[config.mk]
export PLATFORM = ihp-sg13g2
export DESIGN_NAME = fetch_unit_flat
export DESIGN_NICKNAME = d
export VERILOG_FILES = /design/src/rtl/fetch_unit_if.sv /design/src/rtl/fetch_unit.sv /design/src/flat_wrapper.sv
export SDC_FILE = /design/constraint.sdc
export NUM_CORES = 1
export LEC_CHECK = 0
export ABC_AREA = 1
export BUFFER_PORTS_ARGS = -buffer_cell sg13g2_buf_1
export CORE_MARGIN = 18
export CORE_UTILIZATION = 55
export DETAILED_ROUTE_END_ITERATION = 8
export HOLD_SLACK_MARGIN = 0.02
export PLACE_DENSITY_LB_ADDON = 0.2
export SYNTH_ARGS = -nofsm -noshare
export SYNTH_HDL_FRONTEND = slang
export SYNTH_SLANG_ARGS = --single-unit
[constraint.sdc]
create_clock -name clk -period 5.9 [get_ports clk]
set_clock_uncertainty 0.05 [all_clocks]
set_input_delay 1.18 -clock clk [delete_from_list [all_inputs] [get_ports clk]]
set_output_delay 1.18 -clock clk [all_outputs]
set_load 0.005 [all_outputs]
[src/rtl/fetch_unit_if.sv]
// Fetch-unit bus bundle: next-PC redirect, instruction-memory handshake and decode-side buffer.
// The master modport is the fetch unit; the slave modport is its surroundings (memory, decode, next-PC).
interface fetch_unit_if;
  logic        redirect;
  logic [31:0] redirect_pc;
  logic        imem_req;
  logic [31:0] imem_addr;
  logic        imem_gnt;
  logic        imem_rvalid;
  logic [31:0] imem_rdata;
  logic        inst_valid;
  logic        inst_ready;
  logic [31:0] inst;
  logic [31:0] inst_pc;
  logic [31:0] pc4;
  logic        adel;

  modport master (
    input  redirect, redirect_pc, imem_gnt, imem_rvalid, imem_rdata, inst_ready,
    output imem_req, imem_addr, inst_valid, inst, inst_pc, pc4, adel
  );

  modport slave (
    output redirect, redirect_pc, imem_gnt, imem_rvalid, imem_rdata, inst_ready,
    input  imem_req, imem_addr, inst_valid, inst, inst_pc, pc4, adel
  );
endinterface

[src/rtl/fetch_unit.sv]
// Single-outstanding instruction fetch unit with a one-entry instruction buffer.
// Redirects override every transition; in-flight responses for stale addresses are dropped.
module fetch_unit #(
  parameter logic [31:0] RESET_PC = 32'h0000_3000
) (
  input  logic          clk,
  input  logic          rst_n,
  fetch_unit_if.master  bus
);

  typedef enum logic [2:0] {
    IDLE  = 3'd0,
    FETCH = 3'd1,
    WAIT  = 3'd2,
    DROP  = 3'd3,
    HOLD  = 3'd4
  } state_t;

  state_t      state_q, state_d;
  logic [31:0] fpc_q, fpc_d;
  logic [31:0] inst_q, inst_d;
  logic [31:0] inst_pc_q, inst_pc_d;
  logic        adel_q, adel_d;

  function automatic logic [31:0] word_align(input logic [31:0] addr);
    return {addr[31:2], 2'b00};
  endfunction

  function automatic logic is_misaligned(input logic [31:0] addr);
    return (addr[1:0] != 2'b00);
  endfunction

  always_ff @(posedge clk or negedge rst_n) begin
    if (!rst_n) begin
      state_q   <= IDLE;
      fpc_q     <= RESET_PC;
      inst_q    <= 32'h0;
      inst_pc_q <= 32'h0;
      adel_q    <= 1'b0;
    end else begin
      state_q   <= state_d;
      fpc_q     <= fpc_d;
      inst_q    <= inst_d;
      inst_pc_q <= inst_pc_d;
      adel_q    <= adel_d;
    end
  end

  always_comb begin
    state_d   = state_q;
    fpc_d     = fpc_q;
    inst_d    = inst_q;
    inst_pc_d = inst_pc_q;
    adel_d    = bus.redirect && is_misaligned(bus.redirect_pc);

    if (bus.redirect) begin
      fpc_d = word_align(bus.redirect_pc);
    end

    case (state_q)
      IDLE: begin
        state_d = FETCH;
      end

      FETCH: begin
        if (bus.imem_gnt) begin
          // A grant alongside a redirect leaves a response in flight for the old address.
          state_d = bus.redirect ? DROP : WAIT;
        end
      end

      WAIT: begin
        if (bus.redirect) begin
          state_d = bus.imem_rvalid ? FETCH : DROP;
        end else if (bus.imem_rvalid) begin
          inst_d    = bus.imem_rdata;
          inst_pc_d = fpc_q;
          fpc_d     = fpc_q + 32'd4;
          state_d   = HOLD;
        end
      end

      DROP: begin
        if (bus.imem_rvalid) begin
          state_d = FETCH;
        end
      end

      HOLD: begin
        // Redirect squashes the buffered word even when decode is accepting it.
        if (bus.redirect || bus.inst_ready) begin
          state_d = FETCH;
        end
      end

      default: begin
        state_d = IDLE;
      end
    endcase
  end

  assign bus.imem_req   = (state_q == FETCH);
  assign bus.imem_addr  = fpc_q;
  assign bus.inst_valid = (state_q == HOLD);
  assign bus.inst       = inst_q;
  assign bus.inst_pc    = inst_pc_q;
  assign bus.pc4        = inst_pc_q + 32'd4;
  assign bus.adel       = adel_q;

endmodule

[src/flat_wrapper.sv]
// flat-port wrapper written by rule: the top's interface ports become plain ports
module fetch_unit_flat 
#(
  parameter logic [31:0] RESET_PC = 32'h0000_3000
)
  (clk, rst_n, bus_redirect, bus_redirect_pc, bus_imem_gnt, bus_imem_rvalid, bus_imem_rdata, bus_inst_ready, bus_imem_req, bus_imem_addr, bus_inst_valid, bus_inst, bus_inst_pc, bus_pc4, bus_adel);
  fetch_unit_if bus_i ();
  input  logic clk;
  input  logic rst_n;
  input wire logic [$bits(bus_i.redirect)-1:0] bus_redirect;
  input wire logic [$bits(bus_i.redirect_pc)-1:0] bus_redirect_pc;
  input wire logic [$bits(bus_i.imem_gnt)-1:0] bus_imem_gnt;
  input wire logic [$bits(bus_i.imem_rvalid)-1:0] bus_imem_rvalid;
  input wire logic [$bits(bus_i.imem_rdata)-1:0] bus_imem_rdata;
  input wire logic [$bits(bus_i.inst_ready)-1:0] bus_inst_ready;
  output wire logic [$bits(bus_i.imem_req)-1:0] bus_imem_req;
  output wire logic [$bits(bus_i.imem_addr)-1:0] bus_imem_addr;
  output wire logic [$bits(bus_i.inst_valid)-1:0] bus_inst_valid;
  output wire logic [$bits(bus_i.inst)-1:0] bus_inst;
  output wire logic [$bits(bus_i.inst_pc)-1:0] bus_inst_pc;
  output wire logic [$bits(bus_i.pc4)-1:0] bus_pc4;
  output wire logic [$bits(bus_i.adel)-1:0] bus_adel;
  assign bus_i.redirect = bus_redirect;
  assign bus_i.redirect_pc = bus_redirect_pc;
  assign bus_i.imem_gnt = bus_imem_gnt;
  assign bus_i.imem_rvalid = bus_imem_rvalid;
  assign bus_i.imem_rdata = bus_imem_rdata;
  assign bus_i.inst_ready = bus_inst_ready;
  assign bus_imem_req = bus_i.imem_req;
  assign bus_imem_addr = bus_i.imem_addr;
  assign bus_inst_valid = bus_i.inst_valid;
  assign bus_inst = bus_i.inst;
  assign bus_inst_pc = bus_i.inst_pc;
  assign bus_pc4 = bus_i.pc4;
  assign bus_adel = bus_i.adel;
  fetch_unit #(.RESET_PC(RESET_PC)) u_core (.clk(clk), .rst_n(rst_n), .bus(bus_i));
endmodule
# Word-level counts from Yosys, hierarchy flattened
# Index checks and enable logic that the tools add are counted.
# classes
addsub,2
multipliers,0
div_mod_pow,0
n_lt_le_gt_ge,0
eq_ne,8
shifts,0
muxes,12
bitwise,1
n_reduce_logical,6
# op_table
operator,count
$mux W32,4
$add A32 B3 Y32 const B,2
$mux W3,5
$pmux W3 S5,1
$eq A3 B2 Y1 const B,2
$ne A2 B2 Y1 const B,2
$reduce_and A4 Y1,1
$eq A3 B1 Y1 const B,1
$eq A3 B3 Y1 const B,1
$logic_not A3 Y1,1
$ne A3 B3 Y1 const B,1
$reduce_and A3 Y1,1
$mux W2,1
$ne A2 B1 Y1 const B,1
$reduce_bool A2 Y1,1
$logic_and A1 B1 Y1,1
$logic_or A1 B1 Y1,1
$mux W1,1
$not A1 Y1,1
# totals
ff_bits,100
latch_bits,0
mem_bits_rw,0
mem_bits_ro,0
word_cells,34
memories,0

# Logic depth before layout (Yosys ltp)
# Gate-level depths: netlist of run 1.
# depth
ltp_word,4
ltp_mapped,20
mapped_depth_nobuf,20

# Worst setup path after synthesis of run 1
# OpenSTA, ideal clock, no wires.
# synth_path
path_kind,register -> output
from,"reg u_core.inst_pc_q[3], in the netlist u_core.bus.inst_pc[3]"
to,out bus_pc4[31]
arrival_time_ns,2.154
required_ns,4.670
path_slack_ns,2.516
path_stages_with_launch,21
cell_sequence,dfrbpq_1 nand2_2 nor2b_1 nand2_1 nor2_1 nand2_1 nor2b_1 nand2_2 nor2b_2 nand4_1 nor2_1 nand2_1 nor2_1 nand2_1 nor2_1 nand2_1 inv_1 nand3_1 nor3_2 nand4_1 xnor2_1
# synth_via
elab_chain_len,1
# synth_lines
item,line_no,source
start: declaration,fetch_unit.sv:22,"logic [31:0] inst_pc_q, inst_pc_d;"
start signal: assignment,fetch_unit.sv:44,inst_pc_q <= inst_pc_d;
$add A32 B3 Y32,fetch_unit.sv:107,assign bus.pc4 = inst_pc_q + 32'd4;
end: declaration,flat_wrapper.sv:21,output wire logic [$bits(bus_i.pc4)-1:0] bus_pc4;
# Every way passes these cells.

# Worst setup path after layout of run 1
# Same ends and word-level chain as after synthesis.

==> out/qor.tcl, run 1 <==
set qor(dp.cells) 743
set qor(routed_wirelength_um) 20800
set qor(detailed_route_iter0_violations) 290
set qor(drc) 0
set qor(post_layout_nonfiller_instances) 772
set qor(netlist.top_cell.by_area) {dfrbpq_1}
set qor(tritoncts.num_buffers) 17
set qor(slew_headroom) 0.859
set qor(worstPathMaxFanout) 4
set qor(worst_path_class_setup) {register to output port}
set qor(htreeDepth) 4
set qor(critical_path.most_common_cell) {nand2_1}
set qor(cts_tree) {built}
set qor(grt_pass1_wl_um) 31400
set qor(yosysTopAreaCellShare) 0.540
set qor(synthCells) 526
set qor(cap_viol_max_count) 0
set qor(min-delay-path-class) {register to register}
set qor(antenna_found_initial) 0
set qor(cts-root-to-sink-buffers) 2
set qor(n_tap_cell) 0
set qor(via_per_inst) 5.85
set qor(gp_routability_congestion) 0.553
set qor(gr-total-overflow) 0
set qor(design.die.area_um2) 27000
set qor(library_cell_contributing_the_largest_single_delay_on_the_critical_path) {dfrbpq_1}
set qor(num_antenna_cells) 0
set qor(top_level_ports) 201
set qor(pin_slew_with_the_least_headroom_to_its_limit_ps) 353
set qor(vdd.ir_drop.worst_mv) 1.93
set qor(totalNegativeSetupSlack_ps) 0
set qor(place.port_buffers) 200
set qor(die_height_um) 164
set qor(post-route-min-period_ps) 4180
set qor(via_count_of_the_first_global_routing_pass) 4564
set qor(setup_viol) 0
set qor(cts_resized) 0
set qor(drt_pass1_iterations) 4
set qor(cp-end-kind) {output port}
set qor(finish.net_count) 832
set qor(timing.critical_path.required_ps) 4670
set qor(timing.critical_path.arrival_ps) 2950
set qor(path_cells) {nand2_2 > nor2b_1 > nand2_1 > nor2_1 > nand2_1 > nor2b_1 > nand2_2 > nor2b_2 > nand4_1 > nor2_1 > nand2_1 > nor2_1 > nand2_1 > nor2_1 > nand2_1 > inv_1 > nand3_1 > nor3_2 > nand4_1 > xnor2_1 > buf_1}
set qor(vias) 4513
set qor(die_x_um) 164
set qor(leakage_nw) 362
set qor(violations_in_the_final_reports) {max-fanout violations}
set qor(number_of_max_fanout_violations_in_the_final_report) 1
set qor(grt_util_all_layers) 0.103
set qor(max_freq_ghz) 0.239
set qor(cts_sinks) 100
set qor(cts_root_buf) {buf_4}
set qor(synth.cell_area_um2) 9060
set qor(outcome) {finished with violations}
set qor(grt_max_degree) 17
set qor(yosysSeqAreaShare) 0.540
set qor(insertion_delay_ps) 330
set qor(netlist-cell-type-count) 28
set qor(post-layout-total-power_mw) 2.34
set qor(p_per_area_nw_per_um2) 212
set qor(routedWlPerCell_um) 26.9
set qor(yosysWarningCount) 1
set qor(detail-route-antenna-nets) 0
set qor(clk_transition_reported_paths_ps) 40
set qor(synthToLayoutAreaGrowth_pct) 21.9
set qor(finalMaxSlewViolations) 0
set qor(ys_ff_latch) 100
set qor(floorplan.initialDensity) 0.569
set qor(period_share) 0.708
set qor(finalHoldViolCount) 0
set qor(fp.coreArea_um2) 15900
set qor(hpwl_um) 17000
set qor(fraction_of_final_layout_cells_sized_beyond_drive_strength_1) 0.0389
set qor(mostFrequentLayoutCell) {buf_1}
set qor(syn_avg_cell_area_um2) 17.2
set qor(synth_fp_nets) 596
set qor(grt_setup_unrepaired) {false}
set qor(cts_post_setup_buffers_inserted) 0
set qor(final_cell_mix) {buf_1 (239), dfrbpq_1 (100), nand2_1 (68)}
set qor(cpPeakStageDelay_ps) 230
set qor(cts_hold_buffers) 0
set qor(synth.area.top_cells) {dfrbpq_1 (54%), mux2_1 (7.4%), nand2_1 (5.4%), xnor2_1 (4.2%), o21ai_1 (4.0%)}
set qor(timing.critical_path.from_type) {register}
set qor(final.hold.worst_slack_ps) 245
set qor(rows) 33
[layer usage]
layer | wire length, µm | global-route usage | part of all wire | vias up
Metal2 | 10400 | 0.256 | 0.50 | 2070
Metal4 | 630 | 0 | 0.030 | 0
Metal3 | 9750 | 0.166 | 0.47 | 121
Metal5 | 0 | 0 | 0 | -
Metal1 | - | - | - | 2322
[sequential cells by signal, summed over array words and instances (netlist names)]
signal	count
u_core.bus.inst	32
u_core.bus.adel	1
u_core.bus.inst_pc	32
u_core.state_q	3
u_core.bus.imem_addr	32
[cell type report]
type / instances / area, µm²
Sequential cell: 100 / 4900
Fill cell: 783 / 4880
Multi-Input combinational cell: 351 / 3670
Timing Repair Buffer: 239 / 1730
Clock buffer: 17 / 392
Inverter: 53 / 290
Clock inverter: 12 / 65.3
[power by group]
part	switching [mW]	internal, mW
registers	0.140	1.26
clock network	0.171	0.211
logic	0.283	0.277
[worst paths after layout]
check	start	to	slack, ps	cells past startpoint
worst max-delay path	u_core.bus.inst_pc[3]	bus_pc4[31]	1720	21
worst min-delay path	u_core.bus.imem_addr[0]	u_core.bus.imem_addr[0]	250	1
worst max register to register	u_core.bus.imem_addr[3]	u_core.bus.imem_addr[29]	3040	13
worst min register to register	u_core.bus.imem_addr[0]	u_core.bus.imem_addr[0]	250	1
max in group asynchronous	rst_n	u_core.bus.inst[12]	3840	5
min in group asynchronous	rst_n	u_core.bus.imem_addr[31]	1030	1
[critical path: cells and delay by family, from the launching register on]
| kind | cells | cell delay [ps] |
|---|---|---|
| DFF | 1 | 230 |
| xor gates and xnor gates | 1 | 120 |
| buffers and inverters | 2 | 140 |
| and+or+nand+nor | 18 | 2150 |
[cell usage after synthesis]
cell type	number
dfrbpq_1	100
nand2_1	68
inv_1	52
nor2_1	47
o21ai_1	40
mux2_1	37
a21oi_1	26
nand3_1	26
xnor2_1	26
a22oi_1	20
buf_1	18
xor2_1	11
a21o_1	9
nand4_1	8
nand2b_1	6
nor3_1	6
nand2_2	5
nor3_2	5
nand3b_1	3
nor2b_1	3
buf_4	2
buf_8	2
a221oi_1	1
and2_1	1
and4_1	1
inv_2	1
nor2_2	1
nor2b_2	1
[cell families (layout without fill, tap and decap cells)]
logic type | Yosys count | count (layout) | synth area share
and+or+nand+nor | 181 | 181 | 0.167
DFF | 100 | 100 | 0.540
AOI/OAI and AO/OA | 96 | 96 | 0.104
buffers and inverters | 75 | 321 | 0.0548
xor gates and xnor gates | 37 | 37 | 0.0593
muxes | 37 | 37 | 0.0741
[metrics by stage]
stage,setup WS [ps],utilization,instance area [µm²]
detailed placement,2040,0.665,10600
finish,1720,0.694,11000
global placement,2160,0.665,10600
CTS,1670,0.694,11000
global route,1310,0.694,11000
floorplan,2520,-,9060
(Power assumes the default switching activity.)
==> inputs of run 2 (changes only) <==
Settings changed: CORE_UTILIZATION 55 to 51.
Clock period 5.9 ns to 4.15 ns, I/O delays scaled along.
==> run 2 against run 1 <==
- the run still ends with max-fanout violations unresolved
- non-clock buffer count up 2
- core utilization down 6.5 points
- wire length up 1.2%
- cell count up 0.26%
- global-route usage down 0.36 points
- cell area up 0.13%
- sequential share of layout area down 0.058 points
- die area up 6.1%
==> out/qor.tcl, run 2 (same netlist as run 1, synthesis figures left out) <==
set qor(setup_viol) 0
set qor(gr-total-overflow) 0
set qor(die_x_um) 169
set qor(critical_path.most_common_cell) {nand2_1}
set qor(cap_viol_max_count) 0
set qor(worstPathMaxFanout) 4
set qor(worst-path-buf-inv) 2
set qor(share_seq_of_total_power) 0.596
set qor(cts_root_buf) {buf_4}
set qor(share_comb_of_total_power) 0.240
set qor(cts-root-to-sink-buffers) 2
set qor(finalHoldViolCount) 0
set qor(leakage_nw) 465
set qor(violations_in_the_final_reports) {max-fanout violations}
set qor(worst_path_class_setup) {register to output port}
set qor(fp.coreArea_um2) 17600
set qor(timing.critical_path.arrival_ps) 2940
set qor(routed_wirelength_um) 21000
set qor(global_route.usage.metal4) 0.00208
set qor(n_tap_cell) 0
set qor(vias) 4468
set qor(mostFrequentLayoutCell) {buf_1}
set qor(outcome) {finished with violations}
set qor(insertion_delay_ps) 340
set qor(internal-power_mw) 2.48
set qor(post-route-min-period_ps) 3820
set qor(via_count_of_the_first_global_routing_pass) 4621
set qor(path_cells) {nand2_2 > nor2b_1 > nand2_1 > nor2_1 > nand2_1 > nor2b_1 > nand2_2 > nor2b_2 > nand4_1 > nor2_1 > nand2_1 > nor2_1 > nand2_1 > nor2_1 > nand2_1 > inv_1 > nand3_1 > nor3_2 > nand4_1 > xnor2_1 > buf_1}
set qor(detail-route-antenna-nets) 0
set qor(post_layout_nonfiller_instances) 774
set qor(grt_util_all_layers) 0.0995
set qor(power.share.clock) 0.163
set qor(detailed_route_iter0_violations) 312
set qor(net-switching-power_mw) 0.853
set qor(gp_routability_congestion) 0.528
set qor(clk_transition_reported_paths_ps) 40
set qor(grt-busiest-layer) {Metal2}
set qor(period_share) 0.920
set qor(grt_max_degree) 17
set qor(antenna_found_initial) 0
set qor(pin_slew_with_the_least_headroom_to_its_limit_ps) 354
set qor(fraction_of_final_layout_cells_sized_beyond_drive_strength_1) 0.0388
set qor(number_of_max_fanout_violations_in_the_final_report) 1
set qor(vdd.ir_drop.worst_mv) 7.16
set qor(timing.critical_path.required_ps) 3270
set qor(hpwl_um) 17200
set qor(library_cell_contributing_the_largest_single_delay_on_the_critical_path) {dfrbpq_1}
set qor(grt_pass1_wl_um) 32300
set qor(metal2_usage) 0.242
set qor(fillers) 932
set qor(finish.net_count) 834
set qor(post-layout-total-power_mw) 3.34
set qor(cp-end-kind) {output port}
set qor(synthToLayoutAreaGrowth_pct) 22.1
set qor(grt_setup_unrepaired) {false}
set qor(slew_headroom) 0.859
set qor(tritoncts.num_buffers) 17
set qor(cpPeakStageDelay_ps) 230
set qor(metal3_track_usage_gr) 0.163
set qor(min-delay-path-class) {register to register}
set qor(dp.cells) 744
set qor(rows) 35
set qor(sw_frac_of_total) 0.256
set qor(finalMaxSlewViolations) 0
set qor(design.die.area_um2) 28700
set qor(critPathTopFamily) {simple AND/OR/NAND/NOR gates}
set qor(top_level_ports) 201
set qor(htreeDepth) 4
set qor(final_cell_mix) {buf_1 (241), dfrbpq_1 (100), nand2_1 (68)}
set qor(max_freq_ghz) 0.262
set qor(place.port_buffers) 200
set qor(num_antenna_cells) 0
set qor(via_per_inst) 5.77
set qor(drc) 0
set qor(totalNegativeSetupSlack_ps) 0
set qor(die_height_um) 169
set qor(drt_pass1_iterations) 4
set qor(floorplan.initialDensity) 0.515
set qor(cts_hold_buffers) 0
set qor(p_per_area_nw_per_um2) 302
set qor(cts_resized) 0
set qor(cts_sinks) 100
set qor(timing.critical_path.from_type) {register}
set qor(routedWlPerCell_um) 27.1
set qor(cts_tree) {built}
run 2: stage by stage:
stage	cell area [µm²]	hold slack [ps]	setup slack, ps	utilization
floorplan	9060	219	1120	-
global placement	10600	224	731	0.603
detailed placement	10600	229	615	0.603
CTS	11100	239	239	0.629
global route	11100	246	1.35	0.629
finish	11100	237	332	0.629
run 2: repair_timing:
| action | 4_1_cts | 5_1_grt |
|---|---|---|
| hold endpoints to repair | 0 | 0 |
| endpoints found under the setup margin | 0 | 4 |
| setup buffers | 0 | 1 |
run 2: worst register-to-register path, delay by kind of cell (launching register included):
kind	cells	stage delay (ps)
simple gates	13	2480
flops	1	230
run 2: per-layer routing:
metal   part of all wire  wire length (µm)  up-vias
Metal1                 -                 -     2323
Metal2              0.50             10600     2061
Metal3              0.47              9930       84
Metal4             0.025               524        0
Metal5                 0                 0        -
run 2: power groups by stage:
stage | logic, mW | clock network (mW) | registers, mW
floorplan | 0.396 | 0 | 1.97
global placement | 0.806 | 0 | 1.98
detailed placement | 0.810 | 0 | 2.00
CTS | 0.817 | 0.556 | 1.99
global route | 0.897 | 0.593 | 2.02
finish | 0.801 | 0.545 | 1.99
run 2: area by class of cell:
cell class	count	area (µm²)	area share
repair buffers	241	1750	0.158
clock buffers	17	392	0.0354
flip-flops and latches	100	4900	0.443
clock inverters	12	65.3	0.00590
inverters	53	290	0.0262
multi-input cells	351	3670	0.332
run 2: worst paths after layout:
path	start	end	slack [ps]	cells after the start
max	u_core.bus.inst_pc[3]	bus_pc4[31]	330	21
min	u_core.bus.imem_addr[0]	u_core.bus.imem_addr[0]	240	1
max reg2reg	u_core.bus.imem_addr[4]	u_core.bus.imem_addr[29]	1260	13
min reg2reg	u_core.bus.imem_addr[0]	u_core.bus.imem_addr[0]	240	1
max in group asynchronous	rst_n	u_core.bus.inst_pc[9]	2500	4
min in group asynchronous	rst_n	u_core.bus.imem_addr[31]	740	1
==> inputs of run 3 (changes only) <==
Settings changed: ABC_AREA 1 to 0.
==> run 3 against run 2 <==
- the flow still finishes with violations (max-fanout violations)
- sequential power shrank 6%
- register-to-register slack gained 840 ps
- hold slack gained 6.6 ps
- die area shrank 0.90%
- synthesized area shrank 1.1%
- synthesized cell count shrank 13%
- wire length shrank 8.7%
- total power shrank 9.2%
- setup slack gained 760 ps
- critical path depth shrank 14
- clock-buffer cell count is the same
- fmax grew 25%
- critical endpoint unchanged
- largest cell class unchanged
==> out/qor.tcl, run 3 <==
set qor(cts_post_setup_buffers_inserted) 0
set qor(routed_wirelength_um) 19200
set qor(via_per_inst) 5.58
set qor(design.die.area_um2) 28400
set qor(floorplan.initialDensity) 0.528
set qor(netlist.top_cell.by_area) {dfrbpq_1}
set qor(grt_setup_unrepaired) {false}
set qor(gp_routability_congestion) 0.548
set qor(period_share) 0.736
set qor(post-route-min-period_ps) 3050
set qor(rows) 34
set qor(cts_tree) {built}
set qor(timing.critical_path.arrival_ps) 2170
set qor(hpwl_um) 15600
set qor(place_worst_setup_slack_ps) 1410
set qor(combinational_family_with_the_most_area_after_synthesis) {simple AND/OR/NAND/NOR gates}
set qor(max_freq_ghz) 0.327
set qor(fin_ws_ps) 1100
set qor(synth_compound_area_frac) 0.0460
set qor(cp-end-kind) {output port}
set qor(setup_viol) 0
set qor(yosysTopAreaCellShare) 0.547
set qor(cts_resized) 0
set qor(netlist-cell-type-count) 28
set qor(tritoncts.num_buffers) 17
set qor(post-layout-total-power_mw) 3.03
set qor(number_of_max_fanout_violations_in_the_final_report) 1
set qor(insertion_delay_ps) 340
set qor(cap_viol_max_count) 0
set qor(die_x_um) 169
set qor(primary_ff_master_synth) {dfrbpq_1}
set qor(vias) 3870
set qor(mostFrequentLayoutCell) {buf_1}
set qor(syn_avg_cell_area_um2) 19.5
set qor(finish.net_count) 754
set qor(clk_transition_reported_paths_ps) 40
set qor(synth_simple_gate_area_share) 0.149
set qor(cts-root-to-sink-buffers) 2
set qor(place.port_buffers) 200
set qor(grt_max_degree) 17
set qor(via_count_of_the_first_global_routing_pass) 4135
set qor(gr-total-overflow) 0
set qor(leakage_nw) 436
set qor(n_tap_cell) 0
set qor(worstPathMaxFanout) 8
set qor(grt_util_all_layers) 0.0915
set qor(outcome) {finished with violations}
set qor(synth_xor_area_frac) 0.0956
set qor(final_cell_mix) {buf_1 (245), dfrbpq_1 (100), mux2_1 (55)}
set qor(finalHoldViolCount) 0
set qor(muxShareOfSynthArea) 0.114
set qor(grt_pass1_wl_um) 29300
set qor(antenna_found_initial) 0
set qor(drc) 0
set qor(htreeDepth) 4
set qor(timing.critical_path.required_ps) 3270
set qor(totalNegativeSetupSlack_ps) 0
set qor(synth.cell_area_um2) 8960
set qor(pin_slew_with_the_least_headroom_to_its_limit_ps) 535
set qor(cts_root_buf) {buf_4}
set qor(violations_in_the_final_reports) {max-fanout violations}
set qor(synthToLayoutAreaGrowth_pct) 21.1
set qor(detailed_route_iter0_violations) 185
set qor(vdd.ir_drop.worst_mv) 5.38
set qor(synth.area.top_cells) {dfrbpq_1 (55%), mux2_1 (11%), xnor2_1 (7.1%), o21ai_1 (4.0%), nand2_1 (3.9%)}
set qor(drt_pass1_iterations) 4
set qor(min-delay-path-class) {register to register}
set qor(die_height_um) 169
set qor(yosysWarningCount) 1
set qor(detail-route-antenna-nets) 0
set qor(synth_fp_nets) 529
set qor(synthCells) 459
set qor(worst_path_class_setup) {register to output port}
set qor(fraction_of_final_layout_cells_sized_beyond_drive_strength_1) 0.0317
set qor(synth_most_common_cell) {dfrbpq_1}
set qor(num_antenna_cells) 0
set qor(slew_headroom) 0.787
set qor(cts_hold_buffers) 0
set qor(synth.cells.most_frequent) {dfrbpq_1 (100), mux2_1 (55), nand2_1 (48), xnor2_1 (44), o21ai_1 (40)}
set qor(top_level_ports) 201
set qor(p_per_area_nw_per_um2) 279
set qor(timing.critical_path.from_type) {register}
set qor(routedWlPerCell_um) 27.6
set qor(yosysSeqAreaShare) 0.547
set qor(ys_ff_latch) 100
set qor(fp.coreArea_um2) 17000
set qor(finalMaxSlewViolations) 0
set qor(cts_sinks) 100
run 3: cell types whose count changed in the layout (fill, tap and decap cells not counted), sizes merged, moves of 10 or more:
cell	change
a21oi	-22
nor4	+18
nor2	-35
inv	-37
nand3	-10
a22oi	-20
mux2	+19
xnor2	+18
nand2	-25
run 3: power by group:
part / total [mW] / switching (mW) / internal (mW)
sequential: 1.88 / 0.177 / 1.71
clock: 0.541 / 0.241 / 0.300
combinational: 0.605 / 0.267 / 0.337
total: 3.03 / 0.685 / 2.34
run 3: critical path: stages (launching register included):
cell and delay, ps:
dfrbpq_1 250, nand4_1 330, nor4_2 420, nand4_1 250, buf_1 210, nor4_2 160
xor2_1 120, buf_1 90
run 3: stage by stage:
step | area (µm²) | util | instances | hold slack (ps)
after floorplan | 8960 | - | 459 | 211
after global placement | 10400 | 0.613 | 665 | 232
after detailed placement | 10400 | 0.613 | 665 | 233
after CTS | 10900 | 0.640 | 694 | 243
after global routing | 10900 | 0.640 | 694 | 266
final | 10900 | 0.640 | 694 | 243
run 3: cell families (layout without fill, tap and decap cells):
kind of cell | Yosys count | after routing
AO/OA/AOI/OAI | 45 | 45
XOR/XNOR | 59 | 59
buffers and inverters | 56 | 291
flip-flops | 100 | 100
multiplexers | 56 | 56
AND/OR/NAND/NOR | 143 | 143
run 3: worst paths after layout:
| path | to | slack [ps] | cells after the start | startpoint |
|---|---|---|---|---|
| max in group asynchronous | u_core.bus.inst[15] | 2390 | 5 | rst_n |
| min | u_core.bus.imem_addr[0] | 240 | 1 | u_core.bus.imem_addr[0] |
| max reg2reg | u_core.bus.inst[0] | 2100 | 6 | u_core.state_q[1] |
| min reg2reg | u_core.bus.imem_addr[0] | 240 | 1 | u_core.bus.imem_addr[0] |
| min in group asynchronous | u_core.bus.inst_pc[0] | 710 | 1 | rst_n |
| max | bus_pc4[31] | 1100 | 7 | u_core.bus.inst_pc[3] |
run 3: final cells by class:
type,count,area [µm²]
Clock buffer,17,392
Timing Repair Buffer,246,1790
Multi-Input combinational cell,303,3620
Inverter,16,87.1
Clock inverter,12,65.3
Sequential cell,100,4900
Fill cell,867,6110
run 3: metal layers:
metal	global-route usage	routed length, µm	up-vias
Metal5	0	0	-
Metal4	0	162	0
Metal3	0.142	8380	27
Metal2	0.235	10600	1737
Metal1	-	-	2106
